`src/rtl/decoder2to4_selftest.sv`:
```
// ----------------------------------------------------------------------------
// decoder2to4_selftest
//
// Sequential stimulus generator and response checker for three 2-to-4
// decoder implementations (behavioural, structural, dataflow) that share one
// registered select pair. A run walks sel = {Sel1,Sel0} through 0..3. Each
// select value is held for PRESCALE settle cycles plus one CHECK cycle. In
// CHECK all twelve decoder outputs are compared against the one-hot code for
// sel.
//
// Handshake: start is a plain request level with no ready/ack. It is sampled
// only in IDLE, and one sampled high starts a run. A start seen while busy or
// in DONE is dropped, not queued. Completion is reported by a single-cycle
// done pulse. pass/err_cnt/first_* are valid from done until the next
// accepted start.
//
// Parameters
//   PRESCALE  settle cycles per select value (1..255)
//   ERR_W     width of err_cnt; the counter saturates at 2^ERR_W-1
//
// Ports
//   clk, rst_n       clock (rising edge), async active-low reset
//   start            run request, sampled only in IDLE
//   Sel0, Sel1       registered select to the decoders
//   bh_Y0..3         behavioural decoder outputs
//   st_Y0..3         structural decoder outputs
//   df_Y0..3         dataflow decoder outputs
//   busy             high from the cycle after start is accepted until done
//   done             one-cycle pulse at the end of a run
//   pass             err_cnt==0, valid from done until next start
//   err_cnt          number of failing (implementation, vector) pairs
//   first_sel        select value of the first failing vector
//   first_mask       implementations failing on that vector, [2]=bh [1]=st [0]=df
//   dbg_state_o      current FSM state (IDLE=0 SETTLE=1 CHECK=2 DONE=3)
// ----------------------------------------------------------------------------
module decoder2to4_selftest #(
  parameter int PRESCALE = 4,
  parameter int ERR_W    = 8
) (
  input  logic             clk,
  input  logic             rst_n,
  input  logic             start,
  output logic             Sel0,
  output logic             Sel1,
  input  logic             bh_Y0,
  input  logic             bh_Y1,
  input  logic             bh_Y2,
  input  logic             bh_Y3,
  input  logic             st_Y0,
  input  logic             st_Y1,
  input  logic             st_Y2,
  input  logic             st_Y3,
  input  logic             df_Y0,
  input  logic             df_Y1,
  input  logic             df_Y2,
  input  logic             df_Y3,
  output logic             busy,
  output logic             done,
  output logic             pass,
  output logic [ERR_W-1:0] err_cnt,
  output logic [1:0]       first_sel,
  output logic [2:0]       first_mask,
  output logic [1:0]       dbg_state_o
);

  typedef enum logic [1:0] {
    ST_IDLE   = 2'd0,
    ST_SETTLE = 2'd1,
    ST_CHECK  = 2'd2,
    ST_DONE   = 2'd3
  } state_e;

  // Sum width leaves headroom for adding up to three errors before clamping.
  localparam int             SUM_W    = ERR_W + 2;
  localparam logic [ERR_W-1:0] ERR_MAX = '1;
  localparam logic [7:0]     CNT_LAST = 8'(PRESCALE - 1);

  state_e             state_q;
  logic [1:0]         sel_q;
  logic [7:0]         cnt_q;
  logic               busy_q;
  logic               done_q;
  logic               pass_q;
  logic [ERR_W-1:0]   err_q;
  logic [1:0]         fsel_q;
  logic [2:0]         fmask_q;

  // Response evaluation, only consumed while in CHECK.
  logic [3:0]         exp_y;
  logic [3:0]         bh_y;
  logic [3:0]         st_y;
  logic [3:0]         df_y;
  logic [2:0]         mask_d;
  logic [SUM_W-1:0]   err_sum;
  logic [ERR_W-1:0]   err_d;

  always_comb begin
    exp_y   = 4'b0001 << sel_q;
    bh_y    = {bh_Y3, bh_Y2, bh_Y1, bh_Y0};
    st_y    = {st_Y3, st_Y2, st_Y1, st_Y0};
    df_y    = {df_Y3, df_Y2, df_Y1, df_Y0};
    mask_d  = {(bh_y != exp_y), (st_y != exp_y), (df_y != exp_y)};
    err_sum = SUM_W'(err_q) + SUM_W'(mask_d[2]) + SUM_W'(mask_d[1])
            + SUM_W'(mask_d[0]);
    // Clamp instead of wrapping so a badly broken DUT never reads as clean.
    if (err_sum > SUM_W'(ERR_MAX)) begin
      err_d = ERR_MAX;
    end else begin
      err_d = err_sum[ERR_W-1:0];
    end
  end

  always_ff @(posedge clk or negedge rst_n) begin
    if (!rst_n) begin
      state_q <= ST_IDLE;
      sel_q   <= 2'd0;
      cnt_q   <= 8'd0;
      busy_q  <= 1'b0;
      done_q  <= 1'b0;
      pass_q  <= 1'b0;
      err_q   <= '0;
      fsel_q  <= 2'd0;
      fmask_q <= 3'd0;
    end else begin
      done_q <= 1'b0;
      case (state_q)
        ST_IDLE: begin
          sel_q <= 2'd0;
          if (start) begin
            state_q <= ST_SETTLE;
            busy_q  <= 1'b1;
            cnt_q   <= 8'd0;
            err_q   <= '0;
            pass_q  <= 1'b0;
            fsel_q  <= 2'd0;
            fmask_q <= 3'd0;
          end
        end

        ST_SETTLE: begin
          cnt_q <= cnt_q + 8'd1;
          if (cnt_q == CNT_LAST) begin
            state_q <= ST_CHECK;
          end
        end

        ST_CHECK: begin
          err_q <= err_d;
          // Only the first failing vector is recorded; later ones just count.
          if ((mask_d != 3'd0) && (fmask_q == 3'd0)) begin
            fsel_q  <= sel_q;
            fmask_q <= mask_d;
          end
          if (sel_q == 2'd3) begin
            state_q <= ST_DONE;
            done_q  <= 1'b1;
            busy_q  <= 1'b0;
            pass_q  <= (err_d == '0);
          end else begin
            sel_q   <= sel_q + 2'd1;
            cnt_q   <= 8'd0;
            state_q <= ST_SETTLE;
          end
        end

        ST_DONE: begin
          state_q <= ST_IDLE;
          sel_q   <= 2'd0;
        end

        default: begin
          state_q <= ST_IDLE;
        end
      endcase
    end
  end

  assign Sel0        = sel_q[0];
  assign Sel1        = sel_q[1];
  assign busy        = busy_q;
  assign done        = done_q;
  assign pass        = pass_q;
  assign err_cnt     = err_q;
  assign first_sel   = fsel_q;
  assign first_mask  = fmask_q;
  assign dbg_state_o = state_q;

endmodule

```
`config.mk`:
```
export PLATFORM = asap7
export DESIGN_NAME = decoder2to4_selftest
export DESIGN_NICKNAME = d
export VERILOG_FILES = /design/src/rtl/decoder2to4_selftest.sv
export SDC_FILE = /design/constraint.sdc
export NUM_CORES = 1
export LEC_CHECK = 0
export BUFFER_PORTS_ARGS = -buffer_cell BUFx4_ASAP7_75t_R
export CAP_MARGIN = 25
export CORE_ASPECT_RATIO = 0.6
export CORE_UTILIZATION = 37
export CORNER = WC
export CTS_BUF_LIST = BUFx8_ASAP7_75t_R
export CTS_CLUSTER_SIZE = 16
export DETAILED_ROUTE_END_ITERATION = 8
export GPL_TIMING_DRIVEN = 1
export HOLD_SLACK_MARGIN = 10.0
export SLEW_MARGIN = 15
export SYNTH_ARGS = -nofsm -noshare
export SYNTH_HDL_FRONTEND = slang
export SYNTH_SLANG_ARGS = --single-unit
```
`constraint.sdc`:
```
# times in ps, capacitances in fF
create_clock -name clk -period 870 [get_ports clk]
set_input_delay 0 -clock clk [delete_from_list [all_inputs] [get_ports clk]]
set_output_delay 0 -clock clk [all_outputs]
set_load 1 [all_outputs]
```
== Word-level counts from Yosys, hierarchy flattened ==
Cells that the tools add are included.
W data, S select, Z words.
Operators by class
  eq/ne operators: 13
  order comparisons: 1
  shifts and indexed selects: 1
  reductions and logical operators: 15
  mux-type cells: 25
  add/sub/neg operators: 5
Operator list (count)
  $mux W8: 3
  $pmux W8 S3: 1
  $pmux W8 S2: 1
  $mux W2: 6
  $ne A4 B4 Y1: 3
  $add A10 B1 Y10: 1
  $add A9 B1 Y10: 1
  $gt A10 B8 Y1 const B: 1
  $ne A2 B2 Y1 const B: 5
  $add A8 B1 Y9: 1
  $reduce_and A3 Y1: 3
  $add A8 B1 Y8 const B: 1
  $eq A8 B2 Y1 const B: 1
  $logic_not A8 Y1: 1
  $pmux W2 S2: 2
  $pmux W2 S4: 1
  $eq A2 B2 Y1 const B: 3
  $mux W1: 6
  $mux W3: 2
  $pmux W3 S2: 1
  $reduce_and A2 Y1: 3
  $reduce_bool A3 Y1: 2
  $pmux W1 S2: 2
  $reduce_bool A2 Y1: 2
  7 further kinds: 7
Storage, ports and cells
  output and inout bits: 20
  input bits: 15
  bits in registers: 28
  word-level logic and storage cells: 69

== Longest topological paths before layout ==
Gate-level depths: netlist (run 1).
  word-level depth: 10
  depth in mapped cells: 16
  mapped depth without buffers: 15

== Worst setup path after synthesis (run 1) ==
Ideal clock, no wire load.
  kind: flip-flop to flip-flop
  start: register sel_q[0]
  end: register err_q[0], in the netlist err_cnt[0]
  library setup time: 36.0 ps
  period minus slack after synthesis: 845.3 ps
  data arrival time: 809.4 ps
  setup slack: 24.7 ps
  required time: 834.0 ps
  buffers on the path: 1
  stages on the path, launching flop included: 17
  path through: DFFASRHQNx1 OR2x2 BUFx6f OR5x1 OA21x2 AOI21x1 NOR2x2 XNOR2x2 NAND2x1 FAx1 INVx1 OR5x1 OR3x1 OAI21x1 OR5x1 OA21x2 AND4x2
On the way
  cells in the longest elaborated chain, start to end: 8
  elaborated cells between the ends (all ways): 10
  classes of those cells: add/sub: 3; order compare: 1; eq/ne: 3; shift: 1; mux: 2
Ends and longest elaborated chain
  start, declared: line 79  | logic [1:0] sel_q;
  start signal, assigned: line 160  | sel_q <= sel_q + 2'd1;
  $shl A1 B2 Y4 *: line 98  | exp_y = 4'b0001 << sel_q;
  $ne A4 B4 Y1: line 102  | mask_d = {(bh_y != exp_y), (st_y != exp_y), (df_y != exp_y)};
  $add A8 B1 Y9: line 103  | err_sum = SUM_W'(err_q) + SUM_W'(mask_d[2]) + SUM_W'(mask_d[1])
  $add A9 B1 Y10: line 103
  $add A10 B1 Y10 *: line 104  | + SUM_W'(mask_d[0]);
  $gt A10 B8 Y1: line 106  | if (err_sum > SUM_W'(ERR_MAX)) begin
  $mux W8 *: line 106
  $pmux W8 S2 *: line 126  | case (state_q)
  end signal, assigned: line 148  | err_q <= err_d;
  end, declared: line 84  | logic [ERR_W-1:0] err_q;
Every way passes the cells marked *; elsewhere a longest branch is shown, timed or not.
A chain may end at the register's enable or synchronous reset.

== Final worst setup path (run 1) ==
  start: register sel_q[1]
  end: register err_q[0], in the netlist err_cnt[0]
The elaborated chain is that of the path after synthesis.

==> results of run 1 <==
## cell families (layout without fill, tap and decap cells)
kind of cell	count (synthesis)	after routing	synth area share
AND/OR/NAND/NOR	71	71	0.2428
AO/OA/AOI/OAI	60	60	0.2348
buffers and inverters	48	87	0.08877
flip-flops	28	28	0.3893
XOR/XNOR	5	5	0.03048
adder cells (fa/ha/maj)	2	2	0.01230
other	1	28	0.001604
## worst max-delay path: cells and delay by family (launching register included)
family	cells	cell delay, ps
AO/OA/AOI/OAI	4	129
XOR/XNOR	1	49
adder cells (fa/ha/maj)	1	53
buffers and inverters	1	30
flip-flops	1	93
AND/OR/NAND/NOR	8	429
## layout by cell type (no fill, tap or decap)
| cell | Yosys | routed |
|---|---|---|
| INVx1 | 39 | 39 |
| BUFx4 | 0 | 34 |
| DFFASRHQNx1 | 28 | 28 |
| TIEHIx1 | 1 | 28 |
| OR3x1 | 24 | 24 |
| AO21x1 | 24 | 24 |
| OA21x2 | 13 | 13 |
| OAI21x1 | 13 | 13 |
| BUFx2 | 7 | 9 |
| NAND2x1 | 8 | 8 |
| AND2x2 | 7 | 7 |
| OR5x1 | 6 | 6 |
| NOR2x1 | 6 | 6 |
| OR2x2 | 5 | 5 |
| AND3x1 | 5 | 5 |
| AND4x1 | 4 | 4 |
| AOI21x1 | 3 | 3 |
| BUFx8 | 0 | 3 |
| XNOR2x2 | 2 | 2 |
| AND5x1 | 2 | 2 |
| XNOR2x1 | 2 | 2 |
| AO32x1 | 2 | 2 |
| INVx2 | 1 | 1 |
| AND3x2 | 1 | 1 |
| NOR2x2 | 1 | 1 |
| MAJx2 | 1 | 1 |
| XOR2x2 | 1 | 1 |
| AO31x2 | 1 | 1 |
| OAI22x1 | 1 | 1 |
| OA31x2 | 1 | 1 |
| OR4x1 | 1 | 1 |
| AND4x2 | 1 | 1 |
| AO22x1 | 1 | 1 |
| AOI22x1 | 1 | 1 |
| FAx1 | 1 | 1 |
| INVx3 | 0 | 1 |
## power groups by stage
stage | clock network [µW] | logic (µW) | registers (µW)
floorplan | 0 | 52.9 | 34.8
detailed placement | 0 | 65.2 | 36.9
global route | 20.4 | 69.2 | 37.0
global placement | 0 | 65.4 | 36.9
finish | 19.0 | 65.2 | 36.4
CTS | 19.7 | 65.8 | 36.3
## per-stage QoR
step                      hold slack, ps  instance area [µm²]
after floorplan                   -28.25                28.45
after global placement             27.59                33.10
after detailed placement           28.24                33.10
after CTS                          20.71                33.91
after global routing               26.34                33.91
final                              17.95                33.91
## per-layer routing
metal | vias up | routed length (µm)
M1 | 830 | -
M2 | 1155 | 254
M3 | 117 | 239
M4 | 29 | 44
M5 | 0 | 14
M6 | 0 | 0
M7 | - | 0
## synth_stat cells, drive strengths merged
master     instances  area, µm²
OR3               24      2.100
NOR2               7     0.6707
OR5                6     0.6998
MAJ                1     0.1312
AO22               1     0.1312
OR2                5     0.4374
AO31               1     0.2333
AO21              24      2.100
XOR2               1     0.1604
OA21              13      1.327
AOI22              1     0.1458
DFFASRHQN         28      10.61
FA                 1     0.2041
NAND2              8     0.6998
AND4               5     0.5249
AO32               2     0.2333
AND3               6     0.5395
OAI21             13      1.516
AOI21              3     0.3499
OR4                1     0.1021
OA31               1     0.2187
OAI22              1     0.1458
XNOR2              4     0.6707
AND5               2     0.2333
TIEHI              1    0.04374
AND2               7     0.6124
BUF                8     0.6561
INV               40      1.764
## sequential cells by signal (all words and copies together), names as in the netlist
signal	count
cnt_q	8
sel_q	2
dbg_state_o	2
first_sel	2
pass	1
busy	1
first_mask	3
err_cnt	8
done	1
## worst paths after layout
kind                           from    endpoint  slack (ps)  depth (start not counted)
setup / recovery           sel_q[1]  err_cnt[0]          61                         15
hold / removal                rst_n    cnt_q[7]          18                          3
setup reg to reg           sel_q[1]  err_cnt[0]          61                         15
hold reg to reg                busy        busy          84                          1
max in group asynchronous     rst_n  err_cnt[2]         811                          3
min in group clk              start  err_cnt[7]          31                          4
## final cells by class
type                       instances  area [µm²]
fill                             417       37.47
multi-input combinational        138       14.19
sequential                        28       10.61
timing repair buffer              43       4.126
inverter                          40       1.764
tap                               48       1.400
tie                               28       1.225
clock buffer                       3      0.5249
clock inverter                     1     0.07290
==> metrics.csv, run 1 <==
stage,metric,value,unit
cts,Clock Latency Late Sink,67,ps
routing,DRT antenna net count,0,
critical_path,Crit Path Max Fanout,6,
finish,filler-free cell count of the finished design,329,
cts,hold_buf cts,3,
critical_path,crit-path cells,OR2x2 -> OR5x1 -> OA21x2 -> AOI21x1 -> NOR2x2 -> XNOR2x2 -> NAND2x1 -> FAx1 -> INVx1 -> OR5x1 -> OR3x1 -> OAI21x1 -> OR5x1 -> OA21x2 -> AND4x2,
global_route,grt M3 use,0.1038,
cts,H-tree levels,1,
placement,gpl congestion,0.5197,
finish,layout cell share with drive strength beyond 1,0.2918,
placement,dpl ws,59.15,ps
floorplanning,Core Footprint,71.38,µm²
cts,setup bufs post-CTS,0,
floorplanning,Starting Density,0.3819,
global_route,first-pass GRT wire length,912,µm
timing,TNS Setup,0,ps
routing,Final Routed Wirelength,553,µm
routing,first-pass iteration count of the detailed router,2,
timing,Slew HR,0.4174,
cts,"Clk pin slew, worst setup/hold paths",28,ps
logic_synthesis,Synth Warn #,1,
global_route,largest net degree at the start of global routing,29,
critical_path,most frequent CP cell,OR5x1,
finish,area delta synth->final,24.38,%
routing,DRC violations left,0,
logic_synthesis,number of distinct library cells after synthesis,34,
pwr,Comb power frac,0.540,
placement,Detail Placement HPWL,435.4,µm
timing,max-slew violation count,0,
cts,# resized after CTS,0,
timing,RSZ-0062 raised after global routing,no,
pwr,worst vdd ir,1422,µV
floorplanning,Chip Width,13.08,µm
routing,Via Count,2131,
pwr,Pwr Density,3557,mW/mm²
run,max cap viols,0,
run_status,status,"finished, final reports clean",
timing,Tmin final,809.3,ps
global_route,GR Util M4,0.02054,
floorplanning,I/O pins,35,
finish,fin util,0.4751,
logic_synthesis,Avg Synthesized Cell Area,0.1268,µm²
pwr,NetSw,50.00,µW
floorplanning,FP Rows,24,
cts,CTS Buf Count,3,
floorplanning,die area,113.1,µm²
pwr,Pleak,0.4104,µW
timing,final setup margin,60.66,ps
cts,Max Buffers Root-to-Sink,2,
pwr,Int Pwr,70.22,µW
pwr,Tot Pwr,120.6,µW
critical_path,CP required,912,ps
timing,"Setup violations, final",0,
timing,Least-Margin Pin Slew,186.4,ps
critical_path,CP startpoint kind,flip-flop,
finish,Ant. Diodes,0,
timing,clk_skew,3.456,ps
worst_hold_path,hold crit path type,in2async,
finish,Final #Nets,298,
cts,CTS tree,built,
global_route,via count of the first global-routing pass,1907,
logic_synthesis,Post-Syn Area,27.27,µm²
routing,DR WL/cell,1.681,µm
placement,Placed Cells,322,
global_route,M2 usage,0.1708,
critical_path,Critical Path Sink Type,flip-flop,
routing,DR iter-0 viols,46,
pwr,clock power share,0.158,
critical_path,critical path's slowest cell,DFFASRHQNx1,
pwr,register share of total power,0.302,
cts,Clock Sinks,28,
global_route,global routing's busiest layer,M2,
timing,Max Freq,1.236,GHz
global_route,global route overflow,0,
placement,I/O Buffers,34,
timing,final hold viol count,0,
cts,root buffer cell,BUFx8,
floorplanning,Die H,8.649,µm
global_route,GRT Overall Usage,0.06220,
logic_synthesis,Post-Syn Instances,215,
timing,fin crit share,0.9303,
routing,via/cell ratio,6.477,
critical_path,type of the worst setup path,reg2reg,
pwr,sw frac,0.4145,
critical_path,Max stage delay on crit path,93,ps
logic_synthesis,#FFs+latches synth,28,
critical_path,critical path arrival,852,ps
logic_synthesis,part of the Yosys area used for sequential elements,0.3893,
Power figures use the tool's default switching activity.
==> inputs of run 2 (changes only) <==
--- a/config.mk
+++ b/config.mk
@@ -15,7 +15,8 @@
 export DETAILED_ROUTE_END_ITERATION = 8
 export GPL_TIMING_DRIVEN = 1
 export HOLD_SLACK_MARGIN = 10.0
-export SLEW_MARGIN = 15
+export REMOVE_ABC_BUFFERS = 1
+export SLEW_MARGIN = 5
 export SYNTH_ARGS = -nofsm -noshare
 export SYNTH_HDL_FRONTEND = slang
 export SYNTH_SLANG_ARGS = --single-unit
==> metrics.csv, run 2 (same netlist as run 1, synthesis figures left out) <==
stage,metric,value,unit,change
run_status,status,"finished, final reports clean",,
cts,"Clk pin slew, worst setup/hold paths",27,ps,about the same
finish,Finished Cell Area,33.94,µm²,about the same
pwr,NetSw,49.72,µW,-0.56%
pwr,sw frac,0.4044,,-0.01003
finish,Ant. Diodes,0,,unchanged
finish,"leading cell type in the layout, fill and taps excluded",INVx1,,
cts,root buffer cell,BUFx8,,
pwr,worst vdd ir,1224,µV,-14%
pwr,Comb power frac,0.530,,-0.010
placement,Detail Placement HPWL,452.3,µm,+3.9%
global_route,global route overflow,0,,unchanged
routing,Final Routed Wirelength,578,µm,+4.5%
timing,max-slew violation count,0,,unchanged
timing,clk_skew,3.533,ps,+0.07646 ps
cts,CTS Buf Count,3,,unchanged
critical_path,CP startpoint kind,flip-flop,,
critical_path,critical path's slowest cell,DFFASRHQNx1,,
pwr,Tot Pwr,122.9,µW,+1.9%
critical_path,Critical Path Sink Type,flip-flop,,
routing,M2 Wirelength,277,µm,+9.1%
routing,DR iter-0 viols,51,,+11%
cts,CTS tree,built,,
routing,via/cell ratio,6.610,,+2.0%
cts,setup bufs post-CTS,0,,unchanged
cts,Clock Latency Late Sink,66,ps,about the same
critical_path,Crit Path Max Fanout,6,,unchanged
routing,DRT antenna net count,0,,unchanged
pwr,register share of total power,0.298,,-0.004
routing,DR WL/cell,1.762,µm,+4.8%
run,max cap viols,0,,unchanged
cts,Max Buffers Root-to-Sink,2,,unchanged
floorplanning,FP Rows,24,,unchanged
critical_path,most frequent CP cell,OR5x1,,
cts,Clock Sinks,28,,unchanged
critical_path,Crit. Startpoint,sel_q[1],,
routing,M3 wire length,234,µm,-2.1%
critical_path,Max stage delay on crit path,119,ps,+26 ps
critical_path,WP buf/inv,2,,+1
timing,"Setup violations, final",0,,unchanged
pwr,Pleak,0.4111,µW,+0.17%
placement,gpl congestion,0.5289,,+1.8%
routing,WL M4,50,µm,+14%
timing,Tmin final,849.3,ps,+39.98 ps
routing,first-pass iteration count of the detailed router,4,,+2
global_route,first-pass GRT wire length,939,µm,+3.0%
timing,Max Freq,1.177,GHz,-4.7%
pwr,Pwr Density,3622,mW/mm²,+1.8%
floorplanning,Die H,8.649,µm,unchanged
global_route,via count of the first global-routing pass,1902,,-0.26%
placement,I/O Buffers,34,,unchanged
timing,TNS Setup,0,ps,unchanged
critical_path,Crit Reg-Reg Startpoint,sel_q[1],,
finish,layout cell share with drive strength beyond 1,0.2893,,-0.002529
critical_path,Top delay family on crit path,simple AND/OR/NAND/NOR gates,,
critical_path,type of the worst setup path,reg2reg,,
timing,Slew HR,0.3914,,-0.02601
timing,Least-Margin Pin Slew,194.7,ps,+8.324 ps
cts,hold_buf cts,3,,unchanged
global_route,largest net degree at the start of global routing,29,,unchanged
floorplanning,Core Footprint,71.38,µm²,unchanged
floorplanning,Chip Width,13.08,µm,unchanged
routing,Via Count,2168,,+1.7%
pwr,clock power share,0.171,,+0.013
critical_path,CP required,908,ps,-5 ps
floorplanning,I/O pins,35,,unchanged
floorplanning,die area,113.1,µm²,unchanged
timing,final hold viol count,0,,unchanged
finish,area delta synth->final,24.49,%,about the same
cts,# resized after CTS,0,,unchanged
timing,RSZ-0062 raised after global routing,no,,
cts,H-tree levels,1,,unchanged
finish,most frequent cells in the layout,"39 x INVx1, 34 x BUFx4, 28 x DFFASRHQNx1, 28 x TIEHIx1",,
routing,DRC violations left,0,,unchanged
floorplanning,Starting Density,0.3819,,unchanged
critical_path,critical path arrival,887,ps,+35 ps
pwr,Int Pwr,72.80,µW,+3.7%
worst_hold_path,hold crit path type,in2async,,
placement,Area after DPL,33.02,µm²,-0.22%
critical_path,crit-path cells,OR2x2 -> BUFx2 -> OR5x1 -> OA21x2 -> NAND2x1 -> XNOR2x2 -> NAND2x1 -> FAx1 -> INVx1 -> OR5x1 -> OR3x1 -> OAI21x1 -> OR5x1 -> OA21x2 -> AND4x2,,
timing,fin crit share,0.9762,,+0.04595
finish,Final #Nets,297,,-0.34%
global_route,GRT Overall Usage,0.06407,,+0.001865
-- run 2: cell types whose count changed in the layout (fill, tap and decap cells not counted) --
cell	delta
BUFx8	+1
BUFx2	-1
INVx3	-1
-- run 2: power by group through the flow --
stage                     Sequential [µW]  Combinational [µW]  Clock [µW]
after CTS                            36.7                65.6        21.7
final                                36.7                65.2        21.0
after floorplan                      36.4                49.1           0
after detailed placement             37.2                65.1           0
after global placement               37.3                65.0           0
after global routing                 37.3                69.0        22.1
-- run 2: cell type report --
class,instances,area (µm²)
clock buffers,4,0.6998
fillers,402,37.44
inverters,40,1.764
multi-input cells,138,14.19
flip-flops and latches,28,10.61
well taps,48,1.400
tie cells,28,1.225
repair buffers,42,4.053
-- run 2: metrics by stage --
step	utilization	cells	hold slack (ps)	worst slack, ps
finish	0.4755	328	17.72	20.69
global route	0.4755	328	26.60	0.5063
CTS	0.4755	328	24.48	25.01
detailed placement	0.4626	321	28.96	26.87
global placement	0.4626	321	27.68	43.24
floorplan	-	234	-28.25	40.26
-- run 2: worst min-delay path, cell delays in order --
cell and delay [ps]:
BUFx2 19, BUFx4 30, BUFx2 87
-- run 2: routing by layer --
metal,GRT usage,share of wire
M7,0,0
M6,0,0
M5,0.01061,0.026
M4,0.02270,0.087
M3,0.1029,0.40
M2,0.1806,0.48
-- run 2: final timing paths --
check	end	slack, ps	depth (start not counted)
max in group asynchronous	err_cnt[0]	805	3
worst max-delay path	err_cnt[0]	21	15
worst min register to register	busy	84	1
worst max register to register	err_cnt[0]	21	15
worst min-delay path	cnt_q[7]	18	3
min in group clk	err_cnt[7]	31	4
==> inputs of run 3 (changes only) <==
--- a/config.mk
+++ b/config.mk
@@ -15,6 +15,7 @@
 export DETAILED_ROUTE_END_ITERATION = 8
 export GPL_TIMING_DRIVEN = 1
 export HOLD_SLACK_MARGIN = 10.0
+export PLACE_DENSITY = 0.62
 export REMOVE_ABC_BUFFERS = 1
 export SLEW_MARGIN = 5
 export SYNTH_ARGS = -nofsm -noshare
==> metrics.csv, run 3 (same netlist as run 1, synthesis figures left out) <==
stage,metric,value,unit,change
run_status,status,"finished, final reports clean",,
routing,via/cell ratio,6.376,,-3.5%
timing,max-slew violation count,0,,unchanged
critical_path,Crit Path Max Fanout,6,,unchanged
cts,"Clk pin slew, worst setup/hold paths",28,ps,about the same
global_route,first-pass GRT wire length,937,µm,-0.21%
floorplanning,Chip Width,13.08,µm,unchanged
floorplanning,Die H,8.649,µm,unchanged
routing,DRT antenna net count,0,,unchanged
cts,Clock Sinks,28,,unchanged
worst_hold_path,hold crit path type,in2async,,
routing,DRC violations left,0,,unchanged
timing,RSZ-0062 raised after global routing,no,,
pwr,Tot Pwr,123.0,µW,about the same
timing,final hold viol count,0,,unchanged
cts,H-tree levels,1,,unchanged
global_route,global route overflow,0,,unchanged
timing,Least-Margin Pin Slew,191.1,ps,-3.635 ps
cts,Clock Latency Late Sink,66,ps,about the same
pwr,worst vdd ir,1615,µV,+32%
global_route,largest net degree at the start of global routing,29,,unchanged
global_route,GRT Overall Usage,0.06429,,+0.0002250
timing,fin crit share,0.9636,,-0.01258
critical_path,CP startpoint kind,flip-flop,,
pwr,Pleak,0.4142,µW,+0.75%
timing,TNS Setup,0,ps,unchanged
timing,"Setup violations, final",0,,unchanged
run,max cap viols,0,,unchanged
finish,Finished Cell Area,34.09,µm²,+0.43%
cts,CTS Buf Count,3,,unchanged
critical_path,r2r setup slk,32,ps,+11 ps
floorplanning,I/O pins,35,,unchanged
cts,root buffer cell,BUFx8,,
placement,Detail Placement HPWL,446.2,µm,-1.3%
timing,Slew HR,0.4028,,+0.01136
routing,Final Routed Wirelength,564,µm,-2.4%
critical_path,type of the worst setup path,reg2reg,,
timing,Tmin final,838.4,ps,-10.94 ps
critical_path,critical path arrival,878,ps,-9 ps
finish,layout cell share with drive strength beyond 1,0.2943,,+0.005041
floorplanning,Starting Density,0.3819,,unchanged
placement,I/O Buffers,34,,unchanged
cts,Max Buffers Root-to-Sink,2,,unchanged
critical_path,Crit Reg-Reg Startpoint,sel_q[1],,
placement,gpl congestion,0.5319,,+0.57%
finish,Final #Nets,299,,+0.67%
critical_path,reg-to-reg endpoint,err_cnt[0],,
critical_path,Critical Path End,err_cnt[0],,
timing,clk_skew,3.709,ps,+0.1767 ps
critical_path,Critical Path Sink Type,flip-flop,,
routing,first-pass iteration count of the detailed router,2,,-2
timing,Max Freq,1.193,GHz,+1.3%
routing,DR iter-0 viols,83,,+63%
finish,most frequent cells in the layout,"39 x INVx1, 34 x BUFx4, 28 x DFFASRHQNx1, 28 x TIEHIx1",,
critical_path,CP required,910,ps,+2 ps
critical_path,Worst R2R Path Depth,15,,unchanged
finish,area delta synth->final,25.02,%,
floorplanning,die area,113.1,µm²,unchanged
routing,DR WL/cell,1.709,µm,-3.0%
placement,Area after DPL,33.02,µm²,unchanged
critical_path,Crit. Startpoint,sel_q[1],,
routing,Via Count,2104,,-3.0%
floorplanning,Core Footprint,71.38,µm²,unchanged
finish,"leading cell type in the layout, fill and taps excluded",INVx1,,
global_route,via count of the first global-routing pass,1928,,+1.4%
pwr,Pwr Density,3609,mW/mm²,-0.35%
floorplanning,FP Rows,24,,unchanged
cts,CTS tree,built,,
finish,Ant. Diodes,0,,unchanged
==> run 3: cell types whose count changed in the layout (fill, tap and decap cells not counted) <==
| cell | delta |
|---|---|
| BUFx2 | +2 |
==> run 3: cell type report <==
| type | count | area, µm² |
|---|---|---|
| clock buffers | 4 | 0.6998 |
| multi-input cells | 138 | 14.19 |
| fillers | 368 | 37.30 |
| tie cells | 28 | 1.225 |
| inverters | 40 | 1.764 |
| repair buffers | 44 | 4.199 |
| well taps | 48 | 1.400 |
| flip-flops and latches | 28 | 10.61 |
==> run 3: where the power goes <==
group / internal (µW) / total (µW) / switching, µW
combinational: 32.2 / 65.2 / 32.7
sequential: 28.5 / 36.7 / 8.17
clock: 12.2 / 21.1 / 8.84
total: 72.9 / 123 / 49.7
==> run 3: worst min path at each step <==
stage               endpoint  slack [ps]  cells after the start
floorplan               busy         -28                      0
global placement    cnt_q[4]          27                      1
detailed placement  cnt_q[7]          28                      1
CTS                 cnt_q[7]          22                      3
global route        cnt_q[7]          24                      3
finish              cnt_q[4]          17                      3
==> run 3: metrics by stage <==
step,util,hold slack [ps],instances,worst slack [ps]
finish,0.4775,16.54,330,31.63
detailed placement,0.4626,27.73,321,29.61
floorplan,-,-28.25,234,40.26
global route,0.4775,24.47,330,4.142
CTS,0.4755,22.30,328,30.36
global placement,0.4626,27.38,321,44.94
==> run 3: routing by layer <==
layer / GRT usage / wire (µm)
M6: 0 / 0
M3: 0.1043 / 232
M4: 0.02342 / 58
M5: 0.01426 / 15
M7: 0 / 0
M2: 0.1758 / 257
==> run 3: worst max-delay path: stages (launching register included) <==
cell and delay (ps):
DFFASRHQNx1 116, OR2x2 52, BUFx2 42, OR5x1 74, OA21x2 32, NAND2x1 31
XNOR2x2 46, NAND2x1 17, FAx1 53, INVx1 30, OR5x1 93, OR3x1 70
OAI21x1 28, OR5x1 44, OA21x2 31, AND4x2 49
==> run 3: timing repair <==
item,in CTS,in global routing
hold endpoints to repair,29,0
setup buffers,0,2
hold buffers,3,0
setup endpoints to repair,0,1
resized for setup,0,0
